[config.mk]
export PLATFORM = ihp-sg13g2
export DESIGN_NAME = memory_arbiter
export DESIGN_NICKNAME = d
export VERILOG_FILES = /design/src/rtl/cache_pkg.sv /design/src/rtl/cpu_types_pkg.sv /design/src/rtl/memarb_watchdog.sv /design/src/rtl/memory_arbiter.sv
export SDC_FILE = /design/constraint.sdc
export NUM_CORES = 1
export LEC_CHECK = 0
export BUFFER_PORTS_ARGS = -buffer_cell sg13g2_buf_1
export CORE_ASPECT_RATIO = 1.5
export CORE_UTILIZATION = 32
export CTS_CLUSTER_DIAMETER = 40
export DETAILED_ROUTE_END_ITERATION = 6
export PLACE_DENSITY = 0.88
export RECOVER_POWER = 50
export SETUP_SLACK_MARGIN = 0.4
export SYNTH_ARGS = -nofsm -noshare
export SYNTH_HDL_FRONTEND = slang
export SYNTH_HIERARCHICAL = 1
export SYNTH_SLANG_ARGS = --single-unit
[constraint.sdc]
create_clock -name CLK -period 2.1 [get_ports CLK]
set_input_delay 0.315 -clock CLK [delete_from_list [all_inputs] [get_ports CLK]]
set_output_delay 0.315 -clock CLK [all_outputs]
set_load 0.05 [all_outputs]
[src/rtl/cache_pkg.sv]
`default_nettype none
// ============================================================================
//  Module   : cache_pkg
//  Purpose  : Arbiter state encoding and grant bookkeeping types.
//  Revision : 1.0  initial release
// ============================================================================
package cache_pkg;

    localparam int unsigned C_WD_WIDTH = 32;

    typedef enum logic [1:0] {
        IDLE   = 2'd0,
        IFETCH = 2'd1,
        DREAD  = 2'd2,
        DWRITE = 2'd3
    } memarb_state_t;

    typedef enum logic {
        INSTR = 1'b0,
        DATA  = 1'b1
    } grant_t;

    // True while the arbiter owns the RAM on behalf of a requester
    function automatic logic is_granted(input memarb_state_t s);
        return (s != IDLE);
    endfunction

endpackage
`default_nettype wire

[src/rtl/cpu_types_pkg.sv]
`default_nettype none
// ============================================================================
//  Module   : cpu_types_pkg
//  Purpose  : Shared CPU-wide types: machine word and RAM handshake state.
//  Revision : 1.0  initial release
// ============================================================================
package cpu_types_pkg;

    typedef logic [31:0] word_t;

    // Status reported by the RAM model every cycle
    typedef enum logic [1:0] {
        FREE   = 2'd0,
        BUSY   = 2'd1,
        ACCESS = 2'd2,
        ERROR  = 2'd3
    } ramstate_t;

endpackage
`default_nettype wire

[src/rtl/memarb_watchdog.sv]
`default_nettype none
// ============================================================================
//  Module   : memarb_watchdog
//  Purpose  : Counts consecutive granted cycles and raises a one-cycle
//             timeout at TIMEOUT-1 plus a sticky error flag. The module only
//             exists in builds with MEMARB_WATCHDOG_EN defined.
//  Revision : 1.0  initial release
// ============================================================================
`ifdef MEMARB_WATCHDOG_EN
module memarb_watchdog
    import cache_pkg::*;
#(
    parameter int unsigned TIMEOUT = 1024
) (
    input  logic CLK,
    input  logic nRST,
    input  logic i_granted,
    output logic o_timeout,
    output logic o_memerr
);

    localparam logic [C_WD_WIDTH-1:0] C_LIMIT = C_WD_WIDTH'(TIMEOUT - 1);

    logic [C_WD_WIDTH-1:0] r_count;
    logic                  r_err;

    // Cycle counter: held at zero while idle, counts while a grant is open
    always_ff @(posedge CLK or negedge nRST) begin
        if (!nRST)           r_count <= '0;
        else if (!i_granted) r_count <= '0;
        else                 r_count <= r_count + 1'b1;
    end

    // Sticky error, cleared only by reset
    always_ff @(posedge CLK or negedge nRST) begin
        if (!nRST)          r_err <= 1'b0;
        else if (o_timeout) r_err <= 1'b1;
    end

    assign o_timeout = i_granted && (r_count == C_LIMIT);
    // Flag is visible in the expiry cycle itself, then held by r_err
    assign o_memerr  = r_err | o_timeout;

endmodule
`endif
`default_nettype wire

[src/rtl/memory_arbiter.sv]
`default_nettype none
// ============================================================================
//  Module   : memory_arbiter
//  Purpose  : Responder side of the cache control interface. Grants the
//             single-ported RAM to one of icache fetch / dcache read / dcache
//             write at a time, alternating between instruction and data when
//             both contend. Optional watchdog: MEMARB_WATCHDOG_EN.
//  Revision : 1.0  initial release
// ============================================================================
module memory_arbiter
    import cpu_types_pkg::*;
    import cache_pkg::*;
#(
    parameter int unsigned TIMEOUT = 1024
) (
    input  logic      CLK,
    input  logic      nRST,
    // cache side
    input  logic      iREN,
    input  word_t     iaddr,
    input  logic      dREN,
    input  logic      dWEN,
    input  word_t     daddr,
    input  word_t     dstore,
    output logic      iwait,
    output logic      dwait,
    output word_t     iload,
    output word_t     dload,
    // RAM side
    output logic      ramREN,
    output logic      ramWEN,
    output word_t     ramaddr,
    output word_t     ramstore,
    input  word_t     ramload,
    input  ramstate_t ramstate,
    // status
    output logic      memerr
);

    memarb_state_t r_state;
    grant_t        r_last_grant;
    logic          w_timeout;
    logic          w_access;
    logic          w_done;

    assign w_access = (ramstate == ACCESS);
    // A watchdog expiry pre-empts completion so no wait pulse is issued
    assign w_done   = w_access && !w_timeout;

`ifdef MEMARB_WATCHDOG_EN
    logic w_granted;
    assign w_granted = is_granted(r_state);

    memarb_watchdog #(
        .TIMEOUT   (TIMEOUT)
    ) u_watchdog (
        .CLK       (CLK),
        .nRST      (nRST),
        .i_granted (w_granted),
        .o_timeout (w_timeout),
        .o_memerr  (memerr)
    );
`else
    logic w_unused_timeout;
    assign w_unused_timeout = ^(32'(TIMEOUT));
    assign w_timeout        = 1'b0;
    assign memerr           = 1'b0;
`endif

    // Grant FSM: pick a requester in IDLE, release on completion/withdraw/timeout
    always_ff @(posedge CLK or negedge nRST) begin
        if (!nRST) begin
            r_state      <= IDLE;
            r_last_grant <= DATA;
        end else begin
            case (r_state)
                IDLE: begin
                    // Data served last and instruction waiting: instruction goes first
                    if ((dWEN || dREN) && iREN && (r_last_grant == DATA)) begin
                        r_state      <= IFETCH;
                        r_last_grant <= INSTR;
                    end else if (dWEN) begin
                        r_state      <= DWRITE;
                        r_last_grant <= DATA;
                    end else if (dREN) begin
                        r_state      <= DREAD;
                        r_last_grant <= DATA;
                    end else if (iREN) begin
                        r_state      <= IFETCH;
                        r_last_grant <= INSTR;
                    end
                end
                IFETCH: if (!iREN || w_timeout || w_access) r_state <= IDLE;
                DREAD:  if (!dREN || w_timeout || w_access) r_state <= IDLE;
                DWRITE: if (!dWEN || w_timeout || w_access) r_state <= IDLE;
                default: r_state <= IDLE;
            endcase
        end
    end

    // Output decode: strobes only while the granted request is still held
    always_comb begin
        iwait    = 1'b1;
        dwait    = 1'b1;
        iload    = '0;
        dload    = '0;
        ramREN   = 1'b0;
        ramWEN   = 1'b0;
        ramaddr  = '0;
        ramstore = '0;
        case (r_state)
            IFETCH: if (iREN) begin
                ramREN  = 1'b1;
                ramaddr = iaddr;
                if (w_done) begin
                    iwait = 1'b0;
                    iload = ramload;
                end
            end
            DREAD: if (dREN) begin
                ramREN  = 1'b1;
                ramaddr = daddr;
                if (w_done) begin
                    dwait = 1'b0;
                    dload = ramload;
                end
            end
            DWRITE: if (dWEN) begin
                ramWEN   = 1'b1;
                ramaddr  = daddr;
                ramstore = dstore;
                if (w_done) dwait = 1'b0;
            end
            default: ;
        endcase
    end

endmodule
`default_nettype wire
==> results by group, run 1 <==
Critical path
  • Worst-path maximum fanout: 8
  • Crit-path leading delay family: buffers and inverters
  • Worst Path Arrival: roughly 1.5 ns
  • Worst path cell trace: buf_1 > nand2b_1 > nor2_1 > buf_1 > buf_1 > and2_1 > buf_2
  • CP Class: in -> out
  • Worst Setup SP: ramstate[0]
  • Type of destination of the critical path: primary output
  • Critical path depth: 7
  • Slowest CP cell: nor2_1
  • FF-to-FF Start: r_state[0]
  • Startpoint types: input pin
  • CP Buf/Inv Count: 4
  • Worst reg2reg path depth: 4
  • Crit path required time: around 1.8 ns
  • Max incr delay on CP: 0.24 ns
  • Most used cell, CP: buf_1

Floorplanning
  • Die height: 139.1 um
  • # IOs: 268
  • Core area: 7054 sq um
  • FP Rows: 27
  • Tap Count: 0
  • Total die area: about 15000 sq um
  • Initial core utilization: 32.77%
  • Chip width: ~100 um

GRT
  • Initial antenna violation count: 0
  • GRT Residual Overflow: 0
  • Vias in the first global route: ~2300
  • Largest net degree at the start of global routing: 9
  • Total Routing Usage GR: 11.03%
  • First-pass GRT wire length: between 15 and 20 mm

Hold path
  • HP Start: r_last_grant
  • Type of the most critical hold path: reg -> reg
  • Worst hold path depth: 1

Placement
  • DPL Wire Length: 11.17 mm
  • Placed instance count: ~530
  • RD Place Congestion: between 0.6 and 0.7
  • Place WS: about 0.34 ns
  • # port buffers: 266

CTS
  • Clock Tree Root: buf_4
  • Inserted Clock Buffers: 3
  • TritonCTS Sinks: 3
  • Worst-skew pair later-pin latency: about 0.15 ns
  • CTS H-tree lvls: 1
  • CTS tree: built
  • CTS Buffer Depth: 2
  • Clock slew at reported path FFs: 0.03 ns

Logic synthesis
  • Net count after synthesis: approximately 390
  • Synth Warn #: 3
  • Syn Std Cell Area: between 2000 and 2500 sq um
  • Syn Inst Count: 256
  • Yosys cell types: 22
  • Mean Syn Cell Area: 9.029 sq um
  • Post-synthesis sequential area ratio: 6.358%
  • Synth Register Bits: 3

STA
  • TNS Setup: 0 ns
  • Hold Fails Final Rpt: 0
  • Setup WS post-layout: approximately 0.33 ns
  • Max-fanout violation count: 0
  • Tightest Pin Transition: around 0.25 ns
  • Finish-stage setup viols: 0
  • Fmax: about 570 MHz
  • Final period util: between 80% and 90%
  • RSZ-0062 raised after global routing: true
  • Tmin final: roughly 1.8 ns
  • Slew Viols, Final: 0
  • Clk_skew: ~0.00013 ns
  • Hold WS: between 0.3 and 0.4 ns
  • Slew headroom: 90.17%

Route
  • First drt pass iteration count: 4
  • Routed length on Metal2: roughly 6.7 mm
  • ANT nets after route: 0
  • Via count: 2565
  • Initial drt markers: about 150
  • WL final: between 10 and 15 mm
  • Metal4 routed WL: between 200 and 300 um
  • Wire per inst: ~23 um
  • WL Metal3: around 5.4 mm
  • Vias per cell: between 4 and 5
  • DRC Markers: 0

Final layout
  • Non-Filler Instances: between 500 and 600
  • Layout fillers: 416
  • Nets: about 670
  • # diodes: 0
  • Share of cells above drive strength 1: roughly a tenth
  • P&R area growth vs syn: 88.70%

Run status
  • Status: completed

Power and ir drop
  • Total Power: roughly 1.3 mW
  • Max rail drop VDD: about 0.0044 V
  • P_leak: 191.6 nW
  • Pwr dens: between 200 and 300 nW/um^2

Run
  • Max_cap viols: 0
## metrics by stage
step	area [sq um]	util, %
4_1_cts	4307	61.06
3_5_place_dp	4228	59.93
3_3_place_gp	4228	59.93
2_1_floorplan	2312	-
6_report	4362	61.83
5_1_grt	4362	61.83
## final cells by class
class | count | area (sq um) | area share, %
clock buffer | 3 | 43.55 | 0.9983
clock inverter | 1 | 5.443 | 0.1248
inverter | 33 | 179.6 | 4.118
multi-input combinational | 195 | 1736 | 39.81
sequential | 3 | 147.0 | 3.369
tie | 1 | 7.258 | 0.1664
timing repair buffer | 297 | 2243 | 51.41
## cells in the final DEF, fill, tap and decap left out
master | Yosys | routed
a21o_1 | 1 | 1
a21oi_1 | 1 | 1
and2_1 | 77 | 77
and3_1 | 1 | 1
buf_1 | 10 | 249
buf_2 | 11 | 48
buf_4 | 1 | 3
dfrbpq_1 | 3 | 3
inv_1 | 33 | 34
mux2_1 | 2 | 2
nand2_1 | 13 | 13
nand2b_1 | 2 | 2
nand3_1 | 33 | 33
nand3b_1 | 2 | 2
nor2_1 | 21 | 23
nor2b_1 | 3 | 3
nor3_1 | 1 | 1
o21ai_1 | 35 | 35
or2_1 | 1 | 1
tielo | 1 | 1
## cell families after synthesis
| kind of cell | after synthesis | share of synthesized area [%] |
|---|---|---|
| and+or+nand+nor | 156 | 59.18 |
| muxes | 2 | 1.570 |
| other | 1 | 0.3140 |
| DFF | 3 | 6.358 |
| AOI/OAI and AO/OA | 37 | 14.68 |
| buffers and inverters | 57 | 17.90 |
## where the power goes
| part | total, mW | internal, mW | switching (mW) |
|---|---|---|---|
| registers | 0.136 | 0.115 | 0.0208 |
| clock network | 0.0732 | 0.0532 | 0.0198 |
| logic | 1.09 | 0.294 | 0.799 |
| total | 1.30 | 0.462 | 0.840 |
## state kept, by name, indices dropped and copies added, names as in the netlist
register,cells
r_state,2
r_last_grant,1
## metal layers
metal	share of wire (%)	track usage, %
Metal5	0	0
Metal4	2.2	0
Metal3	44	16.16
Metal2	54	29.49
## cell usage after synthesis
library cell   n  share of area (%)
and2_1        77                 30
o21ai_1       35                 14
inv_1         33                7.8
nand3_1       33                 13
nor2_1        21                6.6
nand2_1       13                4.1
buf_2         11                4.3
buf_1         10                3.1
dfrbpq_1       3                6.4
nor2b_1        3                1.2
buf_8          2                2.0
mux2_1         2                1.6
nand2b_1       2               0.78
nand3b_1       2                1.1
nor2_2         2               0.94
a21o_1         1               0.55
a21oi_1        1               0.39
and3_1         1               0.55
buf_4          1               0.63
nor3_1         1               0.39
or2_1          1               0.39
tielo          1               0.31
## worst reg2reg max path: stages (launching register included)
cell      delay [ns]
dfrbpq_1        0.25
mux2_1          0.27
buf_1           0.13
and2_1          0.11
a21o_1          0.12
## path summary, 6_finish.rpt
kind	endpoint	slack, ns
worst max-delay path	dload[5]	0.33
worst min-delay path	r_last_grant	0.32
worst max register to register	r_state[1]	1.12
worst min register to register	r_last_grant	0.32
max in group asynchronous	r_last_grant	1.71
min in group asynchronous	r_state[1]	0.37
## what timing repair did
action                     in CTS  in global routing
resized for setup              13                 36
setup buffers                   1                  0
setup endpoints to repair      19                 45
hold buffers                    0                  0
Note: power is estimated with default switching activity, not from simulation.
==> run 2, diff against run 1 <==
--- a/config.mk
+++ b/config.mk
@@ -5,12 +5,13 @@
 export SDC_FILE = /design/constraint.sdc
 export NUM_CORES = 1
 export LEC_CHECK = 0
+export ABC_AREA = 1
 export BUFFER_PORTS_ARGS = -buffer_cell sg13g2_buf_1
 export CORE_ASPECT_RATIO = 1.5
-export CORE_UTILIZATION = 32
+export CORE_UTILIZATION = 31
 export CTS_CLUSTER_DIAMETER = 40
 export DETAILED_ROUTE_END_ITERATION = 6
-export PLACE_DENSITY = 0.88
+export PLACE_DENSITY = 0.84
 export RECOVER_POWER = 50
 export SETUP_SLACK_MARGIN = 0.4
 export SYNTH_ARGS = -nofsm -noshare
==> constraint.sdc (replaced) <==
create_clock -name CLK -period 1.79 [get_ports CLK]
set_input_delay 0.2685 -clock CLK [delete_from_list [all_inputs] [get_ports CLK]]
set_output_delay 0.2685 -clock CLK [all_outputs]
set_load 0.05 [all_outputs]
==> run 2 against run 1 <==
Effect of this change: core utilization grew 12 points; global-route usage up 0.55 points; clock power grew 27%; worst setup slack got worse by 0.069 ns; total power is 35% higher; worst hold slack improved by 0.0076 ns; sequential power is 13% higher; via count rose by 20%; count of clock-buffer cells in the layout is the same; clock skew grew 0.0029 ns; critical endpoint is now ramaddr[7]; highest routed layer is now Metal5.
==> results by group, run 2 <==
Run status
  • Status: completed

Placement
  • # port buffers: 266 (unchanged)
  • RD Place Congestion: 0.6241 (-0.37%)
  • DPL Wire Length: 11.87 mm (+6.3%)

Critical path
  • Setup slack, reg-to-reg: 0.79 ns (-0.33 ns)
  • CP Buf/Inv Count: 3 (-1)
  • Worst path cell trace: nand3_1 > buf_1 > nand2_2 > buf_2 > nand2_1 > o21ai_1 > buf_4
  • Startpoint types: flip-flop
  • Type of destination of the critical path: primary output
  • Crit-path leading delay family: buffers and inverters
  • Worst Path Arrival: 1.26 ns (-0.19 ns)
  • FF-to-FF Start: r_state[0]
  • CP Class: reg -> out
  • Crit path required time: 1.52 ns (-0.26 ns)
  • Max incr delay on CP: 0.24 ns (about the same)
  • Slowest CP cell: dfrbpq_1
  • Worst reg2reg path depth: 7 (+3)
  • Worst-path maximum fanout: 6 (-2)
  • Reg2reg end: r_state[1]

Final layout
  • Finished Core Util: 73.95% (+12 points)
  • Max FFs per register: 2 (unchanged)
  • P&R area growth vs syn: 132.8%
  • Commonest cells after routing, fill and taps aside: buf_1, inv_1, buf_4
  • Layout fillers: 326 (-22%)
  • Largest regs: r_state: 2 flops, r_last_grant: 1 flops
  • Largest Register: r_state
  • Most common cell after layout, fill and taps aside: buf_1
  • Share of cells above drive strength 1: 30.49% (+21 points)
  • Nets: 710 (+6.1%)
  • # diodes: 0 (unchanged)

Route
  • Wire per inst: 29.03 um (+26%)
  • WL final: 16.66 mm (+35%)
  • DRC Markers: 0 (unchanged)
  • Vias per cell: 5.364 (+11%)
  • ANT nets after route: 0 (unchanged)
  • First drt pass iteration count: 5 (+1)
  • Via count: 3079 (+20%)
  • Initial drt markers: 269 (+84%)

Logic synthesis
  • Yosys top cell by area: inv_1
  • Share of the synthesized area in the top cell type: 15.85% (-14 points)
  • Largest family of logic cells by synthesized area: simple AND/OR/NAND/NOR gates
  • Multiplexer share of the synthesized area: 0% (-1.6 points)
  • Synth Register Bits: 3 (unchanged)
  • Top post-synthesis cells by count: inv_1, nand2_1, nor3_1, nor2b_1, o21ai_1
  • Simple-Gate Fraction of Synth Area: 54.57% (-4.6 points)
  • Net count after synthesis: 414 (+5.9%)
  • Syn Inst Count: 279 (+9.0%)
  • Compound-Gate Fraction of Synth Area: 12.90% (-1.8 points)
  • Top-count cell post-synth: inv_1
  • XOR/XNOR Fraction of Synth Area: 0% (unchanged)
  • Synth Warn #: 3 (unchanged)
  • Yosys cell types: 18 (-18%)
  • Synth Flop Type: dfrbpq_1
  • Ranking of synthesized cells by area: inv_1, nor2_2, nor3_1, nor2b_1, o21ai_1
  • Syn Std Cell Area: 2404 sq um (+4.0%)
  • Post-synthesis sequential area ratio: 6.113% (-0.24 points)
  • Mean Syn Cell Area: 8.617 sq um (-4.6%)

STA
  • Slew headroom: 89.57% (-0.60 points)
  • Slew Viols, Final: 0 (unchanged)
  • Tightest Pin Transition: 0.2614 ns (+0.01498 ns)
  • RSZ-0062 raised after global routing: true
  • Hold Fails Final Rpt: 0 (unchanged)
  • TNS Setup: 0 ns (unchanged)
  • Hold WS: 0.3240 ns (+0.007634 ns)
  • Tmin final: between 1.5 and 2 ns
  • Clk_skew: 0.003022 ns (+0.002888 ns)
  • Max-fanout violation count: 0 (unchanged)
  • Finish-stage setup viols: 0 (unchanged)
  • Fmax: 655.4 MHz
  • Final period util: about 85%

CTS
  • Clock Tree Root: buf_4
  • CTS H-tree lvls: 1 (unchanged)
  • TritonCTS Sinks: 3 (unchanged)
  • CTS tree: built
  • Worst-skew pair later-pin latency: 0.16 ns (about the same)
  • Clock slew at reported path FFs: 0.03 ns (about the same)
  • CTS Buffer Depth: 2 (unchanged)
  • Inserted Clock Buffers: 3 (unchanged)
  • Hold Buf Count CTS: 0 (unchanged)

GRT
  • First-pass GRT wire length: 19.02 mm (+9.3%)
  • Vias in the first global route: 2667 (+14%)
  • Initial antenna violation count: 0 (unchanged)
  • Largest net degree at the start of global routing: 9 (unchanged)
  • GRT Residual Overflow: 0 (unchanged)
  • Total Routing Usage GR: 11.58% (+0.55 points)

Power and ir drop
  • P_leak: 192.8 nW (+0.59%)
  • Max rail drop VDD: 0.002941 V (-33%)
  • Comb power frac: 86.0% (+2.0 points)
  • P_sw: 1.017 mW (+21%)
  • Clock power share: 5.3% (-0.3 points)
  • Internal Power: 738.1 uW (+60%)
  • Flop pwr share: 8.7% (-1.7 points)
  • Pwr dens: 313.5 nW/um^2 (+5.0%)
  • Sw Ratio: 57.93% (-6.6 points)

Floorplanning
  • # IOs: 268 (unchanged)
  • Chip width: 106.9 um (+2.4%)
  • Core area: 7570 sq um (+7.3%)
  • FP Rows: 28 (+3.7%)
  • Initial core utilization: 31.76% (-1.0 points)
  • Tap Count: 0 (unchanged)
  • Total die area: 15270 sq um (+5.2%)
  • Die height: 142.9 um (+2.7%)

Hold path
  • Hold Path End: r_last_grant
  • HP Start: r_last_grant
  • Type of the most critical hold path: reg -> reg
  • Worst hold path depth: 2 (+1)

Run
  • Max_cap viols: 0 (unchanged)
==> run 2: power by group through the flow <==
stage               sequential (mW)  clock, mW  combinational, mW
detailed placement            0.153          0               1.17
finish                        0.154     0.0927               1.51
global route                  0.156      0.101               1.58
global placement              0.150          0               1.15
floorplan                     0.145          0              0.830
CTS                           0.154     0.0887               1.25
==> run 2: cell type report <==
cell class | count | area [sq um] | area share (%)
timing repair buffer | 314 | 3226 | 57.63
clock inverter | 1 | 5.443 | 0.09724
inverter | 71 | 388.3 | 6.937
clock buffer | 3 | 43.55 | 0.7780
multi-input combinational | 181 | 1778 | 31.77
tie | 1 | 7.258 | 0.1297
sequential | 3 | 148.8 | 2.658
==> run 2: cells by family after synthesis <==
kind of cell / after synthesis
compound gates: 34
flops: 3
buf+inv: 94
simple gates: 147
other cells: 1
==> run 2: worst max path at each step <==
stage / start / end / slack, ns / depth (start not counted)
6_report: r_state[1] / ramaddr[7] / 0.26 / 7
5_1_grt: r_state[1] / dload[21] / 0.16 / 5
4_1_cts: r_state[1] / ramstore[12] / 0.40 / 6
3_5_place_dp: ramstate[1] / iload[14] / 0.27 / 7
3_3_place_gp: ramstate[1] / iload[15] / 0.28 / 7
2_1_floorplan: ramstate[1] / dload[10] / 0.42 / 4
==> run 2: routing by layer <==
metal / GRT usage, % / wire length [um]
Metal2: 29.98 / 8419
Metal3: 17.07 / 6753
Metal4: 0.7535 / 1473
Metal5: 0 / 17
==> run 2: timing repair <==
action                                  CTS  global route
endpoints found under the setup margin  118           120
resized for setup                        93           134
pin swaps                                 1             5
gates cloned                              0             0
setup buffers                             8             8
==> run 2: tightest hold or removal path: cells and delay by family (launching register included) <==
kind | cells | cell delay (ns)
DFF | 1 | 0.17
AOI/OAI and AO/OA | 1 | 0.07
buffers and inverters | 1 | 0.05
==> run 2: metrics by stage <==
step	cells	worst slack, ns	area [sq um]	power [mW]
final	574	0.2642	5597	1.755
after global routing	574	0.1598	5597	1.836
after CTS	566	0.4016	5044	1.495
after detailed placement	554	0.2668	4719	1.327
after global placement	554	0.2830	4719	1.303
after floorplan	279	0.4176	2404	0.9751
==> run 3, diff against run 2 <==
--- a/config.mk
+++ b/config.mk
@@ -11,6 +11,7 @@
 export CORE_UTILIZATION = 31
 export CTS_CLUSTER_DIAMETER = 40
 export DETAILED_ROUTE_END_ITERATION = 6
+export GPL_TIMING_DRIVEN = 0
 export PLACE_DENSITY = 0.84
 export RECOVER_POWER = 50
 export SETUP_SLACK_MARGIN = 0.4
==> run 3 against run 2 <==
Effect of this change: largest power group unchanged; register-to-register slack hardly changed; sequential power is essentially flat; total power grew 4.8%; highest routed layer is now Metal4; worst hold slack worse by 0.016 ns; largest cell class unchanged; clock power down 1%; die area unchanged; critical path depth down 1.
==> results by group, run 3 (synthesis gave the netlist of run 2 again) <==
Run status
  • Status: completed

Route
  • Via count: 3203 (+4.0%)
  • Vias per cell: 5.475 (+2.1%)
  • WL final: 17.61 mm (+5.7%)
  • Initial drt markers: 260 (-3.3%)
  • DRC Markers: 0 (unchanged)
  • ANT nets after route: 0 (unchanged)
  • Routed length on Metal2: 8.991 mm (+6.8%)
  • First drt pass iteration count: 4 (-1)
  • Wire per inst: 30.11 um (+3.7%)
  • Metal4 routed WL: 1.654 mm (+12%)
  • WL Metal3: 6.966 mm (+3.2%)

STA
  • Setup WS post-layout: 0.2667 ns (+0.002457 ns)
  • RSZ-0062 raised after global routing: true
  • Final period util: 85.10% (-0.14 points)
  • Finish-stage setup viols: 0 (unchanged)
  • Clk_skew: 0.003547 ns (+0.0005241 ns)
  • Hold Fails Final Rpt: 0 (unchanged)
  • Tightest Pin Transition: 0.2513 ns (-0.01010 ns)
  • Slew headroom: 89.98% (+0.40 points)
  • Slew Viols, Final: 0 (unchanged)
  • Max-fanout violation count: 0 (unchanged)
  • Tmin final: 1.523 ns (-0.002457 ns)
  • Fmax: 656.5 MHz (+0.16%)
  • TNS Setup: 0 ns (unchanged)

Floorplanning
  • Total die area: 15270 sq um (unchanged)
  • FP Rows: 28 (unchanged)
  • # IOs: 268 (unchanged)
  • Chip width: 106.9 um (unchanged)
  • Tap Count: 0 (unchanged)
  • Die height: 142.9 um (unchanged)
  • Core area: 7570 sq um (unchanged)
  • Initial core utilization: 31.76% (unchanged)

Power and ir drop
  • Pwr dens: 309.1 nW/um^2 (-1.4%)
  • Comb power frac: 86.7% (+0.7 points)
  • Max rail drop VDD: 0.001816 V (-38%)
  • Sw Ratio: 56.45% (-1.5 points)
  • Internal Power: 801.2 uW (+8.5%)
  • Clock power share: 5.0% (-0.3 points)
  • Flop pwr share: 8.3% (-0.4 points)
  • P_sw: 1.039 mW (+2.2%)
  • P_leak: 179.4 nW (-7.0%)

Critical path
  • Type of destination of the critical path: primary output
  • Worst Path Arrival: 1.25 ns (about the same)
  • Crit path required time: 1.52 ns (about the same)
  • Startpoint types: flip-flop
  • Worst-path maximum fanout: 8 (+2)
  • CP Class: reg -> out

CTS
  • CTS Buffer Depth: 2 (unchanged)
  • CTS H-tree lvls: 1 (unchanged)
  • Clock slew at reported path FFs: 0.03 ns (about the same)
  • Hold Buf Count CTS: 0 (unchanged)
  • TritonCTS Sinks: 3 (unchanged)
  • CTS tree: built
  • Clock Tree Root: buf_4
  • Inserted Clock Buffers: 3 (unchanged)
  • Worst-skew pair later-pin latency: 0.16 ns (about the same)

GRT
  • Initial antenna violation count: 0 (unchanged)
  • Total Routing Usage GR: 12.26% (+0.68 points)
  • Largest net degree at the start of global routing: 9 (unchanged)
  • Vias in the first global route: 2727 (+2.2%)
  • GRT Residual Overflow: 0 (unchanged)
  • First-pass GRT wire length: 20.22 mm (+6.4%)

Placement
  • DPL Wire Length: 11.79 mm (-0.71%)
  • RD Place Congestion: 0.6092 (-2.4%)
  • Place WS: 0.1647 ns (-0.1020 ns)
  • # port buffers: 266 (unchanged)
  • Placed instance count: 563 (+1.6%)

Final layout
  • Max FFs per register: 2 (unchanged)
  • Nets: 721 (+1.5%)
  • Non-Filler Instances: 585 (+1.9%)
  • Largest regs: r_state: 2 flops, r_last_grant: 1 flops
  • # diodes: 0 (unchanged)
  • Share of cells above drive strength 1: 27.18% (-3.3 points)
  • Most common cell after layout, fill and taps aside: buf_1
  • Layout fillers: 316 (-3.1%)
  • Largest Register: r_state
  • Commonest cells after routing, fill and taps aside: buf_1, inv_1, buf_8
  • P&R area growth vs syn: 147.6%

Run
  • Max_cap viols: 0 (unchanged)

Hold path
  • Type of the most critical hold path: reg -> reg
-- run 3: cell types whose count changed in the layout (fill, tap and decap cells not counted), sizes merged --
cell and delta:
buf +11
-- run 3: final timing paths --
| check | start | cells after the start | slack, ns | to |
|---|---|---|---|---|
| min | r_last_grant | 2 | 0.31 | r_last_grant |
| min in group asynchronous | nRST | 1 | 0.32 | r_last_grant |
| max in group asynchronous | nRST | 1 | 1.45 | r_state[1] |
| max reg2reg | r_state[1] | 9 | 0.79 | r_state[1] |
| max | r_state[1] | 6 | 0.27 | dload[28] |
| min reg2reg | r_last_grant | 2 | 0.31 | r_last_grant |
-- run 3: layer usage --
layer   global-route usage (%)  vias up  part of all wire, %
Metal1                       -     1444                    -
Metal2                   32.43     1531                   51
Metal3                   17.58      228                   40
Metal4                  0.7535        0                  9.4
Metal5                       0        -                    0
-- run 3: worst max-delay path, stage by stage, from the launching register on --
cell and delay (ns):
dfrbpq_1 0.22, nand3_1 0.10, buf_1 0.15, buf_1 0.13, buf_4 0.11, nor3_1 0.13
buf_1 0.25
-- run 3: area by class of cell --
type | count | area (sq um) | area share (%)
Timing Repair Buffer | 302 | 3215 | 54.01
Tie cell | 1 | 7.258 | 0.1219
Buffer | 23 | 370.1 | 6.218
Inverter | 71 | 390.1 | 6.553
Clock buffer | 3 | 43.55 | 0.7315
Multi-Input combinational cell | 181 | 1773 | 29.78
Sequential cell | 3 | 148.8 | 2.499
Clock inverter | 1 | 5.443 | 0.09144
-- run 3: power by group through the flow --
| stage | Combinational [mW] | Sequential, mW | Clock, mW |
|---|---|---|---|
| floorplan | 0.830 | 0.145 | 0 |
| global placement | 1.10 | 0.150 | 0 |
| detailed placement | 1.15 | 0.151 | 0 |
| CTS | 1.33 | 0.152 | 0.0900 |
| global route | 1.67 | 0.155 | 0.0949 |
| finish | 1.60 | 0.152 | 0.0917 |
-- run 3: timing repair --
action,in CTS,in global routing
endpoints found under the hold margin,0,0
gates cloned,0,0
pin swaps,3,7
endpoints found under the setup margin,103,116
gates resized for setup,174,132
setup buffers,9,9
-- run 3: stage by stage --
| stage | cell area (sq um) | power, mW | hold slack (ns) | utilization [%] |
|---|---|---|---|---|
| finish | 5953 | 1.840 | 0.3082 | 78.64 |
| global route | 5953 | 1.918 | 0.3292 | 78.64 |
| CTS | 5389 | 1.575 | 0.3073 | 71.19 |
| detailed placement | 4465 | 1.299 | 0.2970 | 58.99 |
| global placement | 4335 | 1.251 | 0.3054 | 57.26 |
| floorplan | 2404 | 0.9751 | 0.2801 | - |
